File: config.mk
export PLATFORM = ihp-sg13g2
export DESIGN_NAME = bj_hand_accumulator
export DESIGN_NICKNAME = d
export VERILOG_FILES = /design/src/rtl/bj_pkg.sv /design/src/rtl/bj_card_decode.sv /design/src/rtl/bj_hand_accumulator.sv
export SDC_FILE = /design/constraint.sdc
export NUM_CORES = 1
export LEC_CHECK = 0
export ABC_AREA = 1
export BUFFER_PORTS_ARGS = -buffer_cell sg13g2_buf_2
export CAP_MARGIN = 20
export CORE_ASPECT_RATIO = 1.2
export CORE_MARGIN = 20
export CORE_UTILIZATION = 57
export DETAILED_ROUTE_END_ITERATION = 6
export PLACE_DENSITY = 0.82
export SLEW_MARGIN = 25
export SYNTH_ARGS = -nofsm -noshare
export SYNTH_HDL_FRONTEND = slang
export SYNTH_SLANG_ARGS = --single-unit
File: constraint.sdc
create_clock -name clk_ha_i -period 1.5 [get_ports clk_ha_i]
set_input_delay 0.3 -clock clk_ha_i [delete_from_list [all_inputs] [get_ports clk_ha_i]]
set_output_delay 0.3 -clock clk_ha_i [all_outputs]
set_load 0.01 [all_outputs]
File: src/rtl/bj_pkg.sv
// Shared blackjack constants: card field positions, rank limits, scoring targets
// and the hand-accumulator state encoding.
package bj_pkg;

  localparam int RANK_LSB   = 0;
  localparam int RANK_MSB   = 3;
  localparam int SUIT_LSB   = 4;
  localparam int SUIT_MSB   = 5;

  localparam int RANK_ACE   = 1;
  localparam int RANK_KING  = 13;
  localparam int FACE_VALUE = 10;
  localparam int BJ_TARGET  = 21;
  localparam int ACE_BONUS  = 10;

  typedef enum logic [2:0] {
    ST_IDLE   = 3'd0,
    ST_REQ    = 3'd1,
    ST_WAIT   = 3'd2,
    ST_EVAL   = 3'd3,
    ST_DECIDE = 3'd4,
    ST_DONE   = 3'd5
  } bj_state_e;

endpackage

File: src/rtl/bj_card_decode.sv
// Combinational card decoder: rank -> blackjack value (ace=1, faces=10),
// ace flag and rank validity. Suit and the top two bits carry no score.
module bj_card_decode
  import bj_pkg::*;
(
  input  logic [7:0] card_i,
  output logic [3:0] value_o,
  output logic       is_ace_o,
  output logic       rank_valid_o
);

  logic [3:0] rank;
  logic       unused_bits;

  assign rank        = card_i[RANK_MSB:RANK_LSB];
  assign unused_bits = ^{card_i[7:SUIT_MSB+1], card_i[SUIT_MSB:SUIT_LSB]};

  always_comb begin
    rank_valid_o = (rank >= 4'(RANK_ACE)) && (rank <= 4'(RANK_KING));
    is_ace_o     = (rank == 4'(RANK_ACE));
    value_o      = 4'd0;
    if (rank_valid_o) begin
      value_o = (rank > 4'(FACE_VALUE)) ? 4'(FACE_VALUE) : rank;
    end
  end

endmodule

File: src/rtl/bj_hand_accumulator.sv
// Blackjack hand accumulator: requests cards, scores one hand with soft-ace
// handling, flags blackjack/bust. Define BJ_AUTO_DEALER_EN for dealer auto-draw.
module bj_hand_accumulator
  import bj_pkg::*;
#(
  parameter int MAX_CARDS    = 11,
  parameter int SCORE_W      = 5,
  parameter int DEALER_STAND = 17
) (
  input  logic               clk_ha_i,
  input  logic               rst_ha_i,
  input  logic               new_hand_i,
  input  logic [7:0]         card_i,
  input  logic               card_valid_i,
  input  logic               hit_i,
  input  logic               stand_i,
  output logic               req_card_o,
  output logic [SCORE_W-1:0] score_o,
  output logic [3:0]         card_cnt_o,
  output logic               soft_o,
  output logic               blackjack_o,
  output logic               bust_o,
  output logic               done_o,
  output logic               err_o,
  output logic [2:0]         state_dbg_o
);

  // Card handshake: req_card_o pulses for one cycle in REQ; the data path then
  // answers with card_valid_i, which is only consumed while in WAIT.
  bj_state_e          state_q, state_d;
  logic [SCORE_W-1:0] hard_q, hard_d, score_q, score_d;
  logic [3:0]         ace_q, ace_d, cnt_q, cnt_d, val_q, val_d;
  logic               is_ace_q, is_ace_d, soft_q, soft_d;
  logic               bj_q, bj_d, bust_q, bust_d, err_q, err_d;

  logic [3:0]         dec_value;
  logic               dec_is_ace, dec_valid;

  logic [SCORE_W-1:0] hard_n, score_n;
  logic [SCORE_W:0]   bonus_sum;
  logic [3:0]         ace_n, cnt_n;
  logic               soft_n;

  bj_card_decode u_decode (
    .card_i       (card_i),
    .value_o      (dec_value),
    .is_ace_o     (dec_is_ace),
    .rank_valid_o (dec_valid)
  );

  // Running totals including the card captured in WAIT; used only in EVAL.
  always_comb begin
    hard_n    = hard_q + SCORE_W'(val_q);
    ace_n     = ace_q + {3'b000, is_ace_q};
    cnt_n     = cnt_q + 4'd1;
    bonus_sum = {1'b0, hard_n} + (SCORE_W+1)'(ACE_BONUS);
    soft_n    = (ace_n != 4'd0) && (bonus_sum <= (SCORE_W+1)'(BJ_TARGET));
    score_n   = soft_n ? bonus_sum[SCORE_W-1:0] : hard_n;
  end

  always_ff @(posedge clk_ha_i) begin
    if (rst_ha_i) state_q <= ST_IDLE;
    else          state_q <= state_d;
  end

`ifdef BJ_AUTO_DEALER_EN
  logic unused_player;
  assign unused_player = hit_i ^ stand_i;
`else
  logic unused_cfg;
  assign unused_cfg = (DEALER_STAND == 0);
`endif

  always_comb begin
    state_d = state_q;
    case (state_q)
      ST_IDLE:   if (new_hand_i) state_d = ST_REQ;
      ST_REQ:    state_d = ST_WAIT;
      ST_WAIT:   if (card_valid_i) state_d = dec_valid ? ST_EVAL : ST_REQ;
      ST_EVAL: begin
        if (cnt_n < 4'd2)                                          state_d = ST_REQ;
        else if (score_n == SCORE_W'(BJ_TARGET) && cnt_n == 4'd2)  state_d = ST_DONE;
        else if (score_n > SCORE_W'(BJ_TARGET))                    state_d = ST_DONE;
        else if (cnt_n == 4'(MAX_CARDS))                           state_d = ST_DONE;
        else                                                       state_d = ST_DECIDE;
      end
      ST_DECIDE: begin
`ifdef BJ_AUTO_DEALER_EN
        state_d = (score_q < SCORE_W'(DEALER_STAND)) ? ST_REQ : ST_DONE;
`else
        if (stand_i)    state_d = ST_DONE;
        else if (hit_i) state_d = ST_REQ;
`endif
      end
      ST_DONE:   if (new_hand_i) state_d = ST_REQ;
      default:   state_d = ST_IDLE;
    endcase
  end

  always_comb begin
    req_card_o = (state_q == ST_REQ);
    done_o     = (state_q == ST_DONE);
  end

  always_comb begin
    hard_d   = hard_q;
    score_d  = score_q;
    ace_d    = ace_q;
    cnt_d    = cnt_q;
    val_d    = val_q;
    is_ace_d = is_ace_q;
    soft_d   = soft_q;
    bj_d     = bj_q;
    bust_d   = bust_q;
    err_d    = err_q;
    case (state_q)
      ST_IDLE, ST_DONE: begin
        if (new_hand_i) begin
          hard_d   = '0;
          score_d  = '0;
          ace_d    = 4'd0;
          cnt_d    = 4'd0;
          val_d    = 4'd0;
          is_ace_d = 1'b0;
          soft_d   = 1'b0;
          bj_d     = 1'b0;
          bust_d   = 1'b0;
          err_d    = 1'b0;
        end
      end
      ST_WAIT: begin
        if (card_valid_i) begin
          if (dec_valid) begin
            val_d    = dec_value;
            is_ace_d = dec_is_ace;
          end else begin
            err_d = 1'b1;
          end
        end
      end
      ST_EVAL: begin
        hard_d  = hard_n;
        ace_d   = ace_n;
        cnt_d   = cnt_n;
        score_d = score_n;
        soft_d  = soft_n;
        bj_d    = (score_n == SCORE_W'(BJ_TARGET)) && (cnt_n == 4'd2);
        bust_d  = (score_n > SCORE_W'(BJ_TARGET));
      end
      default: ;
    endcase
  end

  always_ff @(posedge clk_ha_i) begin
    if (rst_ha_i) begin
      hard_q   <= '0;
      score_q  <= '0;
      ace_q    <= 4'd0;
      cnt_q    <= 4'd0;
      val_q    <= 4'd0;
      is_ace_q <= 1'b0;
      soft_q   <= 1'b0;
      bj_q     <= 1'b0;
      bust_q   <= 1'b0;
      err_q    <= 1'b0;
    end else begin
      hard_q   <= hard_d;
      score_q  <= score_d;
      ace_q    <= ace_d;
      cnt_q    <= cnt_d;
      val_q    <= val_d;
      is_ace_q <= is_ace_d;
      soft_q   <= soft_d;
      bj_q     <= bj_d;
      bust_q   <= bust_d;
      err_q    <= err_d;
    end
  end

  assign score_o     = score_q;
  assign card_cnt_o  = cnt_q;
  assign soft_o      = soft_q;
  assign blackjack_o = bj_q;
  assign bust_o      = bust_q;
  assign err_o       = err_q;
  assign state_dbg_o = state_q;

endmodule

File: ihp-sg13g2_excerpts/config.mk
# Excerpt of ihp-sg13g2/config.mk
# The design's config.mk overrides what is set with ?=.
export DONT_USE_CELLS += \
sg13g2_lgcp_1 \
sg13g2_sighold \
sg13g2_slgcp_1 \
sg13g2_dfrbp_2
export CORE_MARGIN ?= 17.5
export PLACE_DENSITY ?= 0.65
export MIN_ROUTING_LAYER    ?= Metal2
export MAX_ROUTING_LAYER    ?= Metal5
File: ihp-sg13g2_excerpts/tech.lef
# Excerpt of ihp-sg13g2/lef/sg13g2_tech.lef
LAYER Metal2
  TYPE ROUTING ;
  DIRECTION VERTICAL ;
  PITCH 0.48 ;
  WIDTH 0.20 ;
END Metal2
LAYER Metal3
  TYPE ROUTING ;
  DIRECTION HORIZONTAL ;
  PITCH 0.42 ;
  WIDTH 0.20 ;
END Metal3
LAYER Metal4
  TYPE ROUTING ;
  DIRECTION VERTICAL ;
  PITCH 0.48 ;
  WIDTH 0.20 ;
END Metal4
LAYER Metal5
  TYPE ROUTING ;
  DIRECTION HORIZONTAL ;
  PITCH 0.42 ;
  WIDTH 0.20 ;
END Metal5
# Excerpt of ihp-sg13g2/lef/sg13g2_stdcell.lef
SITE CoreSite
  CLASS CORE ;
  SIZE 0.48 BY 3.78 ;
END CoreSite
File: ihp-sg13g2_excerpts/setRC.tcl
# Excerpt of ihp-sg13g2/setRC.tcl
# Resistance in kohm and capacitance in pF, per um of wire. Final timing uses extracted values instead.
set_layer_rc -layer Metal2 -resistance 2.53519E-03 -capacitance 1.69121E-04
set_layer_rc -layer Metal3 -resistance 1.54329E-03 -capacitance 1.82832E-04
set_layer_rc -layer Metal4 -resistance 6.31424E-04 -capacitance 1.66454E-04
set_layer_rc -layer Metal5 -resistance 6.84051E-04 -capacitance 8.57431E-05
set_wire_rc -signal -resistance 2.07259E-03 -capacitance 1.73072E-04
set_wire_rc -clock -resistance 2.48603E-03 -capacitance 1.44812E-04
File: ihp-sg13g2_excerpts/cells.lib
/* An excerpt, not the whole library; the values are those that the flow read. Cells: for some kinds
   of gate, the type with the most instances after synthesis of run 1. It also covers part of the
   worst setup path after synthesis of run 1. Delay tables are given for some arcs of that path, cut
   to the rows and columns near its slews and loads. Where several tables fit an arc's edges, the
   slowest sets its delay; tables that set no delay on this path are left out. Other cells,
   attributes and tables are omitted. */
/* ihp-sg13g2/lib/sg13g2_stdcell_typ_1p20V_25C.lib */
library (sg13g2_stdcell_typ_1p20V_25C) {
  delay_model : table_lookup;
  capacitive_load_unit (1,pf);
  leakage_power_unit : "1pW";
  time_unit : "1ns";
  voltage_unit : "1V";
  nom_temperature : 25;
  nom_voltage : 1.2;
  operating_conditions (sg13g2_stdcell_typ_1p20V_25C) {
    process : 1;
    temperature : 25;
    voltage : 1.2;
  }
  lu_table_template (TIMING_DELAY_7x7ds1) {
    variable_1 : input_net_transition;
    variable_2 : total_output_net_capacitance;
  }
  cell (sg13g2_a21oi_1) {
    area : 9.072;
    cell_leakage_power : 114.477;
    pin (Y) {
      direction : "output";
      function : "!((A1*A2)+B1)";
    }
    pin (A1) {
      direction : "input";
      capacitance : 0.00301392;
    }
    pin (A2) {
      direction : "input";
      capacitance : 0.00304949;
    }
    pin (B1) {
      direction : "input";
      capacitance : 0.00287829;
    }
  }
  cell (sg13g2_a21oi_2) {
    area : 14.5152;
    pin (Y) {
      direction : "output";
      function : "!((A1*A2)+B1)";
      timing () {
        related_pin : "A1";
        timing_sense : negative_unate;
        timing_type : combinational;
        cell_rise (TIMING_DELAY_7x7ds1) {
          index_1 ("0.0186, 0.0966");
          index_2 ("0.001, 0.0468");
          values ( \
            "0.0426892, 0.17852", \
            "0.0672979, 0.210893" \
          );
        }
      }
    }
    pin (A1) {
      direction : "input";
      capacitance : 0.00581304;
    }
    pin (A2) {
      direction : "input";
      capacitance : 0.00608028;
    }
    pin (B1) {
      direction : "input";
      capacitance : 0.00564011;
    }
  }
  cell (sg13g2_dfrbpq_1) {
    area : 48.9888;
    cell_leakage_power : 510.516;
    pin (Q) {
      direction : "output";
      function : "IQ";
      timing () {
        related_pin : "CLK";
        timing_sense : non_unate;
        timing_type : rising_edge;
        cell_rise (TIMING_DELAY_7x7ds1) {
          index_1 ("0.0186, 0.0966");
          index_2 ("0.001, 0.0234");
          values ( \
            "0.156312, 0.221556", \
            "0.193883, 0.259702" \
          );
        }
      }
    }
    pin (CLK) {
      direction : "input";
      capacitance : 0.00276968;
    }
    pin (D) {
      direction : "input";
      capacitance : 0.00141962;
    }
    pin (RESET_B) {
      direction : "input";
      capacitance : 0.00508666;
    }
    ff (IQ,IQN) {
      clear : "RESET_B'";
      clocked_on : "CLK";
      next_state : "D";
    }
  }
  cell (sg13g2_inv_1) {
    area : 5.4432;
    cell_leakage_power : 63.0032;
    pin (Y) {
      direction : "output";
      function : "!(A)";
    }
    pin (A) {
      direction : "input";
      capacitance : 0.00286745;
    }
  }
  cell (sg13g2_nand2_1) {
    area : 7.2576;
    cell_leakage_power : 81.2456;
    pin (Y) {
      direction : "output";
      function : "!(A*B)";
      timing () {
        related_pin : "A";
        timing_sense : negative_unate;
        timing_type : combinational;
        cell_fall (TIMING_DELAY_7x7ds1) {
          index_1 ("0.0186, 0.0966");
          index_2 ("0.001, 0.0234");
          values ( \
            "0.0301493, 0.124142", \
            "0.0529312, 0.165599" \
          );
        }
      }
    }
    pin (A) {
      direction : "input";
      capacitance : 0.00288593;
    }
    pin (B) {
      direction : "input";
      capacitance : 0.00297812;
    }
  }
  cell (sg13g2_nor2b_1) {
    area : 9.072;
    pin (Y) {
      direction : "output";
      function : "!(A+!B_N)";
      timing () {
        related_pin : "B_N";
        timing_sense : positive_unate;
        timing_type : combinational;
        cell_rise (TIMING_DELAY_7x7ds1) {
          index_1 ("0.0186, 0.0966");
          index_2 ("0.001, 0.0234, 0.039");
          values ( \
            "0.0718906, 0.203199, 0.292994", \
            "0.105429, 0.236985, 0.327056" \
          );
        }
      }
    }
    pin (A) {
      direction : "input";
      capacitance : 0.00292348;
    }
    pin (B_N) {
      direction : "input";
      capacitance : 0.00226593;
    }
  }
  cell (sg13g2_o21ai_1) {
    area : 9.072;
    pin (Y) {
      direction : "output";
      function : "!((A1+A2)*B1)";
      timing () {
        related_pin : "A1";
        timing_sense : negative_unate;
        timing_type : combinational;
        cell_rise (TIMING_DELAY_7x7ds1) {
          index_1 ("0.0186, 0.0966");
          index_2 ("0.001, 0.0234, 0.039");
          values ( \
            "0.0668415, 0.223627, 0.330984", \
            "0.0953483, 0.256032, 0.363672" \
          );
        }
      }
    }
    pin (A1) {
      direction : "input";
      capacitance : 0.00337155;
    }
    pin (A2) {
      direction : "input";
      capacitance : 0.0033406;
    }
    pin (B1) {
      direction : "input";
      capacitance : 0.00320963;
    }
  }
  cell (sg13g2_xor2_1) {
    area : 14.5152;
    pin (X) {
      direction : "output";
      function : "(A^B)";
      timing () {
        related_pin : "B";
        timing_sense : positive_unate;
        timing_type : combinational;
        when : "!A";
        cell_rise (TIMING_DELAY_7x7ds1) {
          index_1 ("0.0966, 0.174");
          index_2 ("0.001, 0.0234");
          values ( \
            "0.106176, 0.236836", \
            "0.127468, 0.258204" \
          );
        }
      }
    }
    pin (A) {
      direction : "input";
      capacitance : 0.00574527;
    }
    pin (B) {
      direction : "input";
      capacitance : 0.00513561;
    }
  }
}
# Cells and area after synthesis of run 1, for the excerpt's cell types
# synth_cells_by_type
cell,n,total_area_um2
nand2_1,58,420.9
a21oi_1,32,290.3
dfrbpq_1,29,1420.7
inv_1,24,130.6
o21ai_1,10,90.7
xor2_1,8,116.1
nor2b_1,7,63.5
a21oi_2,2,29.0
other types (14),67,620.4
all cells,237,3182.3

# Slew, load and delay along the worst setup path after synthesis of run 1
# OpenSTA, ideal clock, no wires.
# synth_path_start
path_type,register -> register
launch_clock_arrival_ns,0.0000
# synth_arcs
cell,arc,edge_in_out,in_slew_ns,output_load_pF,arc_delay_ns
dfrbpq_1,CLK to Q,rise to rise,0.0000,0.0166,0.1926
nand2_2,B to Y,rise to fall,0.0769,0.0090,0.0704
o21ai_1,A1 to Y,fall to rise,0.0478,0.0081,0.1280
xor2_1,B to X,rise to rise,0.1175,0.0169,0.2047
nand2_2,A to Y,rise to fall,0.1688,0.0107,0.0902
nand2_2,B to Y,fall to rise,0.0683,0.0077,0.0514
nor2b_1,B_N to Y,rise to rise,0.0407,0.0029,0.0927
nand2_1,A to Y,rise to fall,0.0457,0.0028,0.0463
nand2_1,A to Y,fall to rise,0.0340,0.0086,0.0501
nand2_2,A to Y,rise to fall,0.0576,0.0058,0.0500
nor2_2,A to Y,fall to rise,0.0371,0.0057,0.0593
nand2_2,A to Y,rise to fall,0.0443,0.0117,0.0598
a21oi_2,A1 to Y,fall to rise,0.0548,0.0014,0.0554
# synth_path_end
arrival_time_ns,1.1508
t_required_ns,1.3756
slack_ns,0.2248

==> metrics.md, run 1 <==
| Metric | Value |
|---|---|
| Status | finished, final reports clean |
| Clock sinks | 29 |
| Post-DP HPWL | 4470 microns |
| Clk slew on worst S/H paths | 40 ps |
| Top cells by count, synth | nand2_1, a21oi_1, dfrbpq_1 |
| First-pass GRT wire length | 9300 microns |
| Worst Setup End Kind | flop |
| Synth top area share | 0.446 |
| I/O Pins | 32 |
| Critical-path cell list | nand2_2 > o21ai_1 > nand2_1 > nand2_2 > nand2_2 > nand3_1 > nand2_2 > nand2_2 > nand2_2 > nand2_1 > nand2_2 > nor2_2 > nand2_2 > a21oi_2 |
| Max stage delay on crit path | 200 ps |
| Worst path buffer plus inverter count | 0 |
| Sequential share of the synthesized area | 0.446 |
| Count of cell types in the netlist | 22 |
| Initial DRC count | 118 |
| Placed Area | 3680 sq um |
| Final setup viols | 0 |
| Via count | 1711 |
| Worst R2R Setup Slack | 90 ps |
| Synth Cell Area | 3180 sq um |
| Startpoint types | flop |
| Post-route cell area | 3940 sq um |
| Top cells by area in the synthesized netlist | dfrbpq_1, nand2_1, a21oi_1 |
| Tmin final | 1410 ps |
| VDD IR max | 7180 uV |
| Port Buffers | 27 |
| Mapped Avg Cell Area | 13.4 sq um |
| Tot GR Track Use | 0.0646 |
| Worst skew pair latency | 220 ps |
| # rows | 20 |
| Layout cell share with drive strength beyond 1 | 0.203 |
| Largest net degree at the start of global routing | 9 |
| Largest delay share family, worst path | simple AND/OR/NAND/NOR gates |
| RSZ-0062 raised after global routing | yes |
| Power per cell area | 501 nW/um^2 |
| Setup tns final | 0 ps |
| Die Area | 13200 sq um |
| Core area | 5120 sq um |
| Synth area leader | dfrbpq_1 |
| Worst slack at placement | 62.7 ps |
| N_diodes | 0 |
| Setup CP Type | flop to flop |
| Starting Density | 0.622 |
| Hold WS | 239 ps |
| Post-DRT Antenna Nets | 0 |
| Main flop type after synthesis | dfrbpq_1 |
| Area Growth Syn to Fin | 23.8% |
| Final nets | 333 |
| Critical-path top delay cell | dfrbpq_2 |
| Synth warn | 1 |
| Synth Instances | 237 |
| Pre-Repair DR Iteration Count | 4 |
| HP Class | input pin to flop |
| Leakage power | 88.3 nW |
| DRT Wirelength | 5860 microns |
| CP Max Fanout | 6 |
| Root Buffer Master | buf_4 |
| H-tree depth | 3 |
| Final period utilization | 0.939 |
| CTS buffer count | 9 |
| Most frequent CP cell | nand2_2 |
| Residual DRC | 0 |
| CTS max path bufs | 2 |
| Remaining Overflow, GRT | 0 |
| Max_slew headroom | 0.914 |
| Vias in the first global route | 1643 |
| Slew Limit Fails | 0 |
| CP Data Required Time | 1590 ps |
| Max-fanout violation count | 0 |
| TritonCTS clock tree | built |
| Setup WS post-layout | 91.7 ps |
| Placer Congestion | 0.525 |
| Initial antenna violation count | 0 |
| Top-count cell post-synth | nand2_1 |
| Worst Path Arrival | 1500 ps |
| Clock skew | 5.29 ps |
| WL per Instance | 18.3 microns |
| Die width | 108 microns |
| Die H | 122 microns |
| Vias/cell | 5.35 |
| Hold buffers post-CTS | 0 |
| Fmax achieved | 710 MHz |
| Max cap viols | 0 |
| Worst Max-Slew Pin Slew | 217 ps |
| FF+latch count, synth | 29 |
| Final hold vios | 0 |
| Tap cells | 0 |
-- kinds of logic after synthesis --
group,share of synthesized area
buf+inv,0.0525
other cells,0.00228
flops,0.446
compound gates,0.139
simple gates,0.310
xor+xnor,0.0502
-- state kept, by name (all words and copies together), names as in the netlist --
name / count
score_o: 4
is_ace_q: 1
soft_o: 1
bust_o: 1
blackjack_o: 1
hard_q: 5
card_cnt_o: 4
state_dbg_o: 3
err_o: 1
val_q: 4
ace_q: 4
-- routing by layer --
metal	global-route usage	up-vias	wire length (microns)
Metal1	-	928	-
Metal2	0.184	742	3270
Metal3	0.0900	41	2360
Metal4	0	0	228
Metal5	0	-	0
-- power breakdown --
group,internal (mW),switching (mW)
clock network,0.225,0.188
registers,1.12,0.0345
logic,0.142,0.261
total,1.49,0.484
-- timing repair --
item / in CTS / in global routing
endpoints found under the setup margin: 0 / 6
resized for setup: 0 / 14
setup buffers: 0 / 10
endpoints found under the hold margin: 0 / 0
-- final cells by class --
class / count / area, sq um
Multi-Input combinational cell: 178 / 1620
Sequential cell: 29 / 1430
Fill cell: 257 / 1180
Timing Repair Buffer: 48 / 399
Tie cell: 29 / 210
Inverter: 24 / 134
Clock buffer: 9 / 131
Clock inverter: 3 / 16.3
-- metrics by stage --
stage                     power [mW]  std cells   util
after detailed placement        1.54        298  0.718
after global routing            2.07        320  0.770
after CTS                       1.95        310  0.747
after global placement          1.53        298  0.718
final                           1.97        320  0.770
after floorplan                 1.42        265      -
-- final timing paths --
path / cells after the start / endpoint / startpoint
hold reg to reg: 2 / err_o$_SDFFE_PP0P_ / err_o$_SDFFE_PP0P_
hold / removal: 2 / blackjack_o$_SDFFE_PP0P_ / rst_ha_i
setup / recovery: 14 / state_dbg_o[0]$_SDFFE_PP0P_ / hard_q[0]$_SDFFE_PP0P_
setup reg to reg: 14 / state_dbg_o[0]$_SDFFE_PP0P_ / hard_q[0]$_SDFFE_PP0P_
-- layout by cell type, fill, tap and decap left out, types with 4 or more instances in the layout --
master,netlist,final
a21oi_1,32,30
a21oi_2,2,4
buf_1,5,20
buf_2,0,28
buf_4,0,9
dfrbpq_1,29,26
inv_1,24,25
nand2_1,58,53
nand2_2,11,16
nand3_1,14,14
nor2_1,18,17
nor2b_1,7,6
o21ai_1,10,10
tiehi,1,29
xor2_1,8,8
(Power assumes the default switching activity.)
==> run 2, diff against run 1 <==
- REMOVE_ABC_BUFFERS: unset -> 1
- clock period: 1.5 -> 1.4 ns (I/O delays scaled with it)
==> metrics.md, run 2 (synthesis results as in run 1) <==
| Metric | Value |
|---|---|
| HP Class | input pin to flop |
| Setup tns final | -81.9 ps (-81.9 ps) |
| DRT Wirelength | 5940 microns (+1.4%) |
| Residual DRC | 0 (unchanged) |
| Number of flip-flops in the largest register | 5 (unchanged) |
| Pre-Repair DR Iteration Count | 4 (unchanged) |
| Slew Limit Fails | 0 (unchanged) |
| Max cap viols | 0 (unchanged) |
| H-tree depth | 3 (unchanged) |
| Initial DRC count | 72 (-39%) |
| R2r worst-path depth | 12 (-2) |
| Max_slew headroom | 0.917 (+0.00313) |
| Reg2reg end | blackjack_o$_SDFFE_PP0P_ |
| TritonCTS clock tree | built |
| Hold WS | 223 ps (-16.2 ps) |
| Setup CP Type | flop to flop |
| Remaining Overflow, GRT | 0 (unchanged) |
| Clock sinks | 29 (unchanged) |
| N_diodes | 0 (unchanged) |
| I/O Pins | 32 (unchanged) |
| CP Max Fanout | 4 (-2) |
| Final setup viols | 2 (+2) |
| Hold buffers post-CTS | 0 (unchanged) |
| WL Metal3 | 2410 microns (+2.3%) |
| Startpoint types | flop |
| Area Growth Syn to Fin | 25.7% |
| RSZ-0062 raised after global routing | yes |
| Tmin final | 1450 ps (+40.9 ps) |
| VDD IR max | 18400 uV (+160%) |
| Vias in the first global route | 1720 (+4.7%) |
| Clock skew | 5.83 ps (+0.537 ps) |
| Worst R2R Setup Slack | -50 ps (-140 ps) |
| # rows | 20 (unchanged) |
| Layout cell share with drive strength beyond 1 | 0.222 (+0.0191) |
| DRT Metal2 WL | 3290 microns (+0.58%) |
| Root Buffer Master | buf_4 |
| Initial antenna violation count | 0 (unchanged) |
| Worst Hold Launch | rst_ha_i |
| Worst Path Arrival | 1540 ps (+40 ps) |
| Tot GR Track Use | 0.0659 (+0.00127) |
| Reg2reg start | val_q[0]$_SDFFE_PP0P_ |
| Worst skew pair latency | 220 ps (about the same) |
| Final core utilization | 0.782 (+0.0117) |
| Status | finished, violations left |
| Core area | 5120 sq um (unchanged) |
| Failing checks | negative setup slack |
| Max-fanout violation count | 0 (unchanged) |
| Worst Max-Slew Pin Slew | 209 ps (-7.84 ps) |
| Tap cells | 0 (unchanged) |
| Worst Setup End Kind | flop |
| Biggest register | hard_q |
| Die width | 108 microns (unchanged) |
| Port Buffers | 27 (unchanged) |
| Final hold vios | 0 (unchanged) |
| Power per cell area | 537 nW/um^2 (+7.3%) |
| Most common cell after layout, fill and taps aside | nand2_1 |
| CTS max path bufs | 2 (unchanged) |
| Fmax achieved | 690 MHz (-2.8%) |
| Worst slack at placement | -35.2 ps (-97.9 ps) |
| Largest net degree at the start of global routing | 9 (unchanged) |
| Most frequent cells in the layout | nand2_1, a21oi_1, tiehi, buf_2 |
| Leakage power | 88.7 nW (+0.39%) |
| Final nets | 337 (+1.2%) |
| Metal4 routed WL | 238 microns (+4.4%) |
| Via count | 1737 (+1.5%) |
| Post-DRT Antenna Nets | 0 (unchanged) |
| CTS buffer count | 9 (unchanged) |
| Setup WS post-layout | -49.2 ps (-141 ps) |
| CP Data Required Time | 1490 ps (-100 ps) |
| Post-DP HPWL | 4480 microns (+0.22%) |
| Clk slew on worst S/H paths | 40 ps (about the same) |
| First-pass GRT wire length | 9700 microns (+4.3%) |
| Starting Density | 0.622 (unchanged) |
| Endpoint, Worst Hold | card_cnt_o[3]$_SDFFE_PP0P_ |
| Vias/cell | 5.36 (+0.27%) |
| WL per Instance | 18.3 microns (+0.17%) |
| Placer Congestion | 0.508 (-3.3%) |
| Die Area | 13200 sq um (unchanged) |
| Final period utilization | 1.04 (+0.0963) |
| Hold Path Stages | 2 (unchanged) |
| Die H | 122 microns (unchanged) |
-- run 2: cell count changes in the layout (fill, tap and decap cells not counted), sizes merged --
cell,delta
buf,+4
-- run 2: stage by stage --
stage	instance area (sq um)	instances	total power, mW
global route	4000	324	2.26
finish	4000	324	2.15
global placement	3750	307	1.67
CTS	3940	322	2.12
floorplan	3350	260	1.51
detailed placement	3750	307	1.67
-- run 2: worst max-delay path: stages, from the launching register on --
cell and delay (ps):
dfrbpq_2 190, nand2_2 50, o21ai_1 190, xor2_1 240
nand2_2 110, nand2_2 70, nor2b_2 110, nand2_1 60
nand2_2 40, nand2_2 50, nor2_2 60, nand2_2 80
a21oi_2 70
-- run 2: cell type report --
cell class	instances	area (sq um)
sequential	29	1430
timing repair buffer	52	443
clock buffer	9	131
fill	242	1120
tie	29	210
clock inverter	3	16.3
multi-input combinational	178	1640
inverter	24	134
-- run 2: worst max-delay path by stage --
stage	cells after the start	slack, ps	endpoint	from
detailed placement	12	-40	blackjack_o$_SDFFE_PP0P_	hard_q[0]$_SDFFE_PP0P_
global route	12	-150	blackjack_o$_SDFFE_PP0P_	val_q[0]$_SDFFE_PP0P_
finish	12	-50	blackjack_o$_SDFFE_PP0P_	val_q[0]$_SDFFE_PP0P_
CTS	15	1	blackjack_o$_SDFFE_PP0P_	val_q[1]$_SDFFE_PP0P_
floorplan	12	100	state_dbg_o[0]$_SDFFE_PP0P_	hard_q[0]$_SDFFE_PP0P_
global placement	12	20	blackjack_o$_SDFFE_PP0P_	val_q[0]$_SDFFE_PP0P_
-- run 2: power by group --
part	total (mW)	switching [mW]	internal (mW)
logic	0.473	0.300	0.173
clock network	0.444	0.204	0.241
registers	1.23	0.0296	1.20
total	2.15	0.533	1.62
-- run 2: routing by layer --
metal,up-vias,part of all wire,track usage
Metal1,929,-,-
Metal2,762,0.55,0.178
Metal3,46,0.41,0.0983
Metal4,0,0.040,0
Metal5,-,0,0
-- run 2: repair_timing --
| item | 4_1_cts | 5_1_grt |
|---|---|---|
| setup buffers | 3 | 4 |
| pin swaps | 7 | 9 |
| setup endpoints to repair | 3 | 21 |
| gates resized for setup | 4 | 16 |
==> run 3, diff against run 2 <==
- CTS_BUF_LIST: unset -> sg13g2_buf_16
==> metrics.md, run 3 (synthesis results as in run 1) <==
| Metric | Value |
|---|---|
| Setup WS post-layout | -43.5 ps (+5.73 ps) |
| Power per cell area | 687 nW/um^2 (+28%) |
| Worst R2R Setup Slack | -40 ps (about the same) |
| Leakage power | 79.6 nW (-10%) |
| Die H | 122 microns (unchanged) |
| Tap cells | 0 (unchanged) |
| Max_slew headroom | 0.917 (about the same) |
| Core area | 5120 sq um (unchanged) |
| Most common cell after layout, fill and taps aside | nand2_1 |
| Hold WS | 281 ps (+58.3 ps) |
| Largest net degree at the start of global routing | 9 (unchanged) |
| CTS buffer count | 9 (unchanged) |
| CTS max path bufs | 2 (unchanged) |
| Pre-Repair DR Iteration Count | 4 (unchanged) |
| Hold Path Stages | 2 (unchanged) |
| Final core utilization | 0.851 (+0.0691) |
| Post-route cell area | 4350 sq um (+8.8%) |
| Worst skew pair latency | 160 ps (-60 ps) |
| CP Data Required Time | 1430 ps (-60 ps) |
| Number of flip-flops in the largest register | 5 (unchanged) |
| Reg2reg start | val_q[0]$_SDFFE_PP0P_ |
| Final setup viols | 3 (+1) |
| H-tree depth | 3 (unchanged) |
| Area Growth Syn to Fin | 36.8% |
| Port Buffers | 27 (unchanged) |
| Final nets | 346 (+2.7%) |
| Hold buffers post-CTS | 0 (unchanged) |
| Tot GR Track Use | 0.0715 (+0.00562) |
| TritonCTS clock tree | built |
| HP Class | flop to flop |
| Starting Density | 0.622 (unchanged) |
| # rows | 20 (unchanged) |
| Worst Setup End Kind | flop |
| Post-route insts no fill | 333 (+2.8%) |
| First-pass GRT wire length | 10300 microns (+6.5%) |
| WL per Instance | 19.2 microns (+4.7%) |
| Initial DRC count | 137 (+90%) |
| Die Area | 13200 sq um (unchanged) |
| Initial antenna violation count | 0 (unchanged) |
| Max cap viols | 0 (unchanged) |
| Die width | 108 microns (unchanged) |
| Root Buffer Master | buf_16 |
| Vias in the first global route | 1770 (+2.9%) |
| Failing checks | negative setup slack |
| Via count | 1836 (+5.7%) |
| Vias/cell | 5.51 (+2.8%) |
| Status | finished, violations left |
| CP Max Fanout | 4 (unchanged) |
| R2r worst-path depth | 13 (+1) |
| Worst Max-Slew Pin Slew | 209 ps (-0.415 ps) |
| Final period utilization | 1.03 (-0.00409) |
| VDD IR max | 9460 uV (-49%) |
| Clock sinks | 29 (unchanged) |
| Placer Congestion | 0.508 (unchanged) |
| Remaining Overflow, GRT | 0 (unchanged) |
| Tmin final | 1440 ps (-5.73 ps) |
| Most frequent cells in the layout | nand2_1, buf_1, tiehi, a21oi_1, buf_2 |
| DRT Metal2 WL | 3430 microns (+4.2%) |
| DRT Wirelength | 6390 microns (+7.6%) |
| I/O Pins | 32 (unchanged) |
| Setup tns final | -115 ps (-33.1 ps) |
| Startpoint types | flop |
| Residual DRC | 0 (unchanged) |
| Setup CP Type | flop to flop |
| Endpoint, Worst Hold | err_o$_SDFFE_PP0P_ |
| Clock skew | 1.19 ps (-4.64 ps) |
| Layout cell share with drive strength beyond 1 | 0.222 (unchanged) |
| Reg2reg end | score_o[2]$_SDFFE_PP0P_ |
| Clk slew on worst S/H paths | 20 ps (-20 ps) |
| RSZ-0062 raised after global routing | yes |
| N_diodes | 0 (unchanged) |
| Slew Limit Fails | 0 (unchanged) |
| Placed Area | 3750 sq um (unchanged) |
| Number of cells after detailed placement | 307 (unchanged) |
| Worst Path Arrival | 1470 ps (-70 ps) |
| Post-DP HPWL | 4480 microns (unchanged) |
| Post-DRT Antenna Nets | 0 (unchanged) |
| WL Metal3 | 2530 microns (+4.7%) |
| Worst Hold Launch | err_o$_SDFFE_PP0P_ |
| Metal4 routed WL | 404 microns (+70%) |
| Max-fanout violation count | 0 (unchanged) |
| Biggest register | hard_q |
| Final hold vios | 0 (unchanged) |
| Fmax achieved | 693 MHz (+0.40%) |
-- run 3: cell count changes in the layout (fill, tap and decap cells not counted), sizes merged --
cell and change:
buf +9
-- run 3: area by class of cell --
| cell class | count | area (sq um) |
|---|---|---|
| Tie cell | 29 | 210 |
| Clock buffer | 9 | 408 |
| Sequential cell | 29 | 1430 |
| Inverter | 24 | 132 |
| Timing Repair Buffer | 61 | 508 |
| Fill cell | 208 | 762 |
| Multi-Input combinational cell | 178 | 1650 |
| Clock inverter | 3 | 16.3 |
-- run 3: timing repair --
item,in CTS,in global routing
setup endpoints to repair,3,21
pin swaps,10,7
setup buffers,9,7
gates resized for setup,10,11
-- run 3: layer usage --
layer   vias up  global-route usage  share of wire
Metal1      951                   -              -
Metal3       65               0.101           0.40
Metal4        3             0.00154          0.063
Metal2      817               0.200           0.54
Metal5        -                   0         0.0045
-- run 3: how the worst max path moves through the flow --
stage | end | startpoint | slack (ps) | cells after the start
6_report | score_o[2]$_SDFFE_PP0P_ | val_q[0]$_SDFFE_PP0P_ | -40 | 13
3_3_place_gp | blackjack_o$_SDFFE_PP0P_ | val_q[0]$_SDFFE_PP0P_ | 20 | 12
5_1_grt | blackjack_o$_SDFFE_PP0P_ | val_q[0]$_SDFFE_PP0P_ | -160 | 14
2_1_floorplan | state_dbg_o[0]$_SDFFE_PP0P_ | hard_q[0]$_SDFFE_PP0P_ | 100 | 12
3_5_place_dp | blackjack_o$_SDFFE_PP0P_ | hard_q[0]$_SDFFE_PP0P_ | -40 | 12
4_1_cts | blackjack_o$_SDFFE_PP0P_ | val_q[0]$_SDFFE_PP0P_ | 2 | 15
-- run 3: power by group --
part / switching [mW] / internal [mW]
combinational: 0.312 / 0.187
clock: 0.317 / 0.937
sequential: 0.0308 / 1.21
total: 0.661 / 2.33
-- run 3: worst max-delay path: stages, from the launching register on --
cell and delay [ps]:
dfrbpq_2 190, nand2_2 60, o21ai_1 150, buf_1 120
xor2_1 150, buf_2 120, a21oi_2 80, nand2_2 70
buf_1 80, a21oi_2 40, a21oi_2 90, buf_1 90
inv_1 40, a21oi_2 50
-- run 3: per-stage QoR --
| stage | total power, mW | setup slack (ps) |
|---|---|---|
| 2_1_floorplan | 1.51 | 96.3 |
| 3_3_place_gp | 1.67 | 23.4 |
| 3_5_place_dp | 1.67 | -35.2 |
| 4_1_cts | 2.95 | 2.36 |
| 5_1_grt | 3.11 | -158 |
| 6_report | 2.99 | -43.5 |
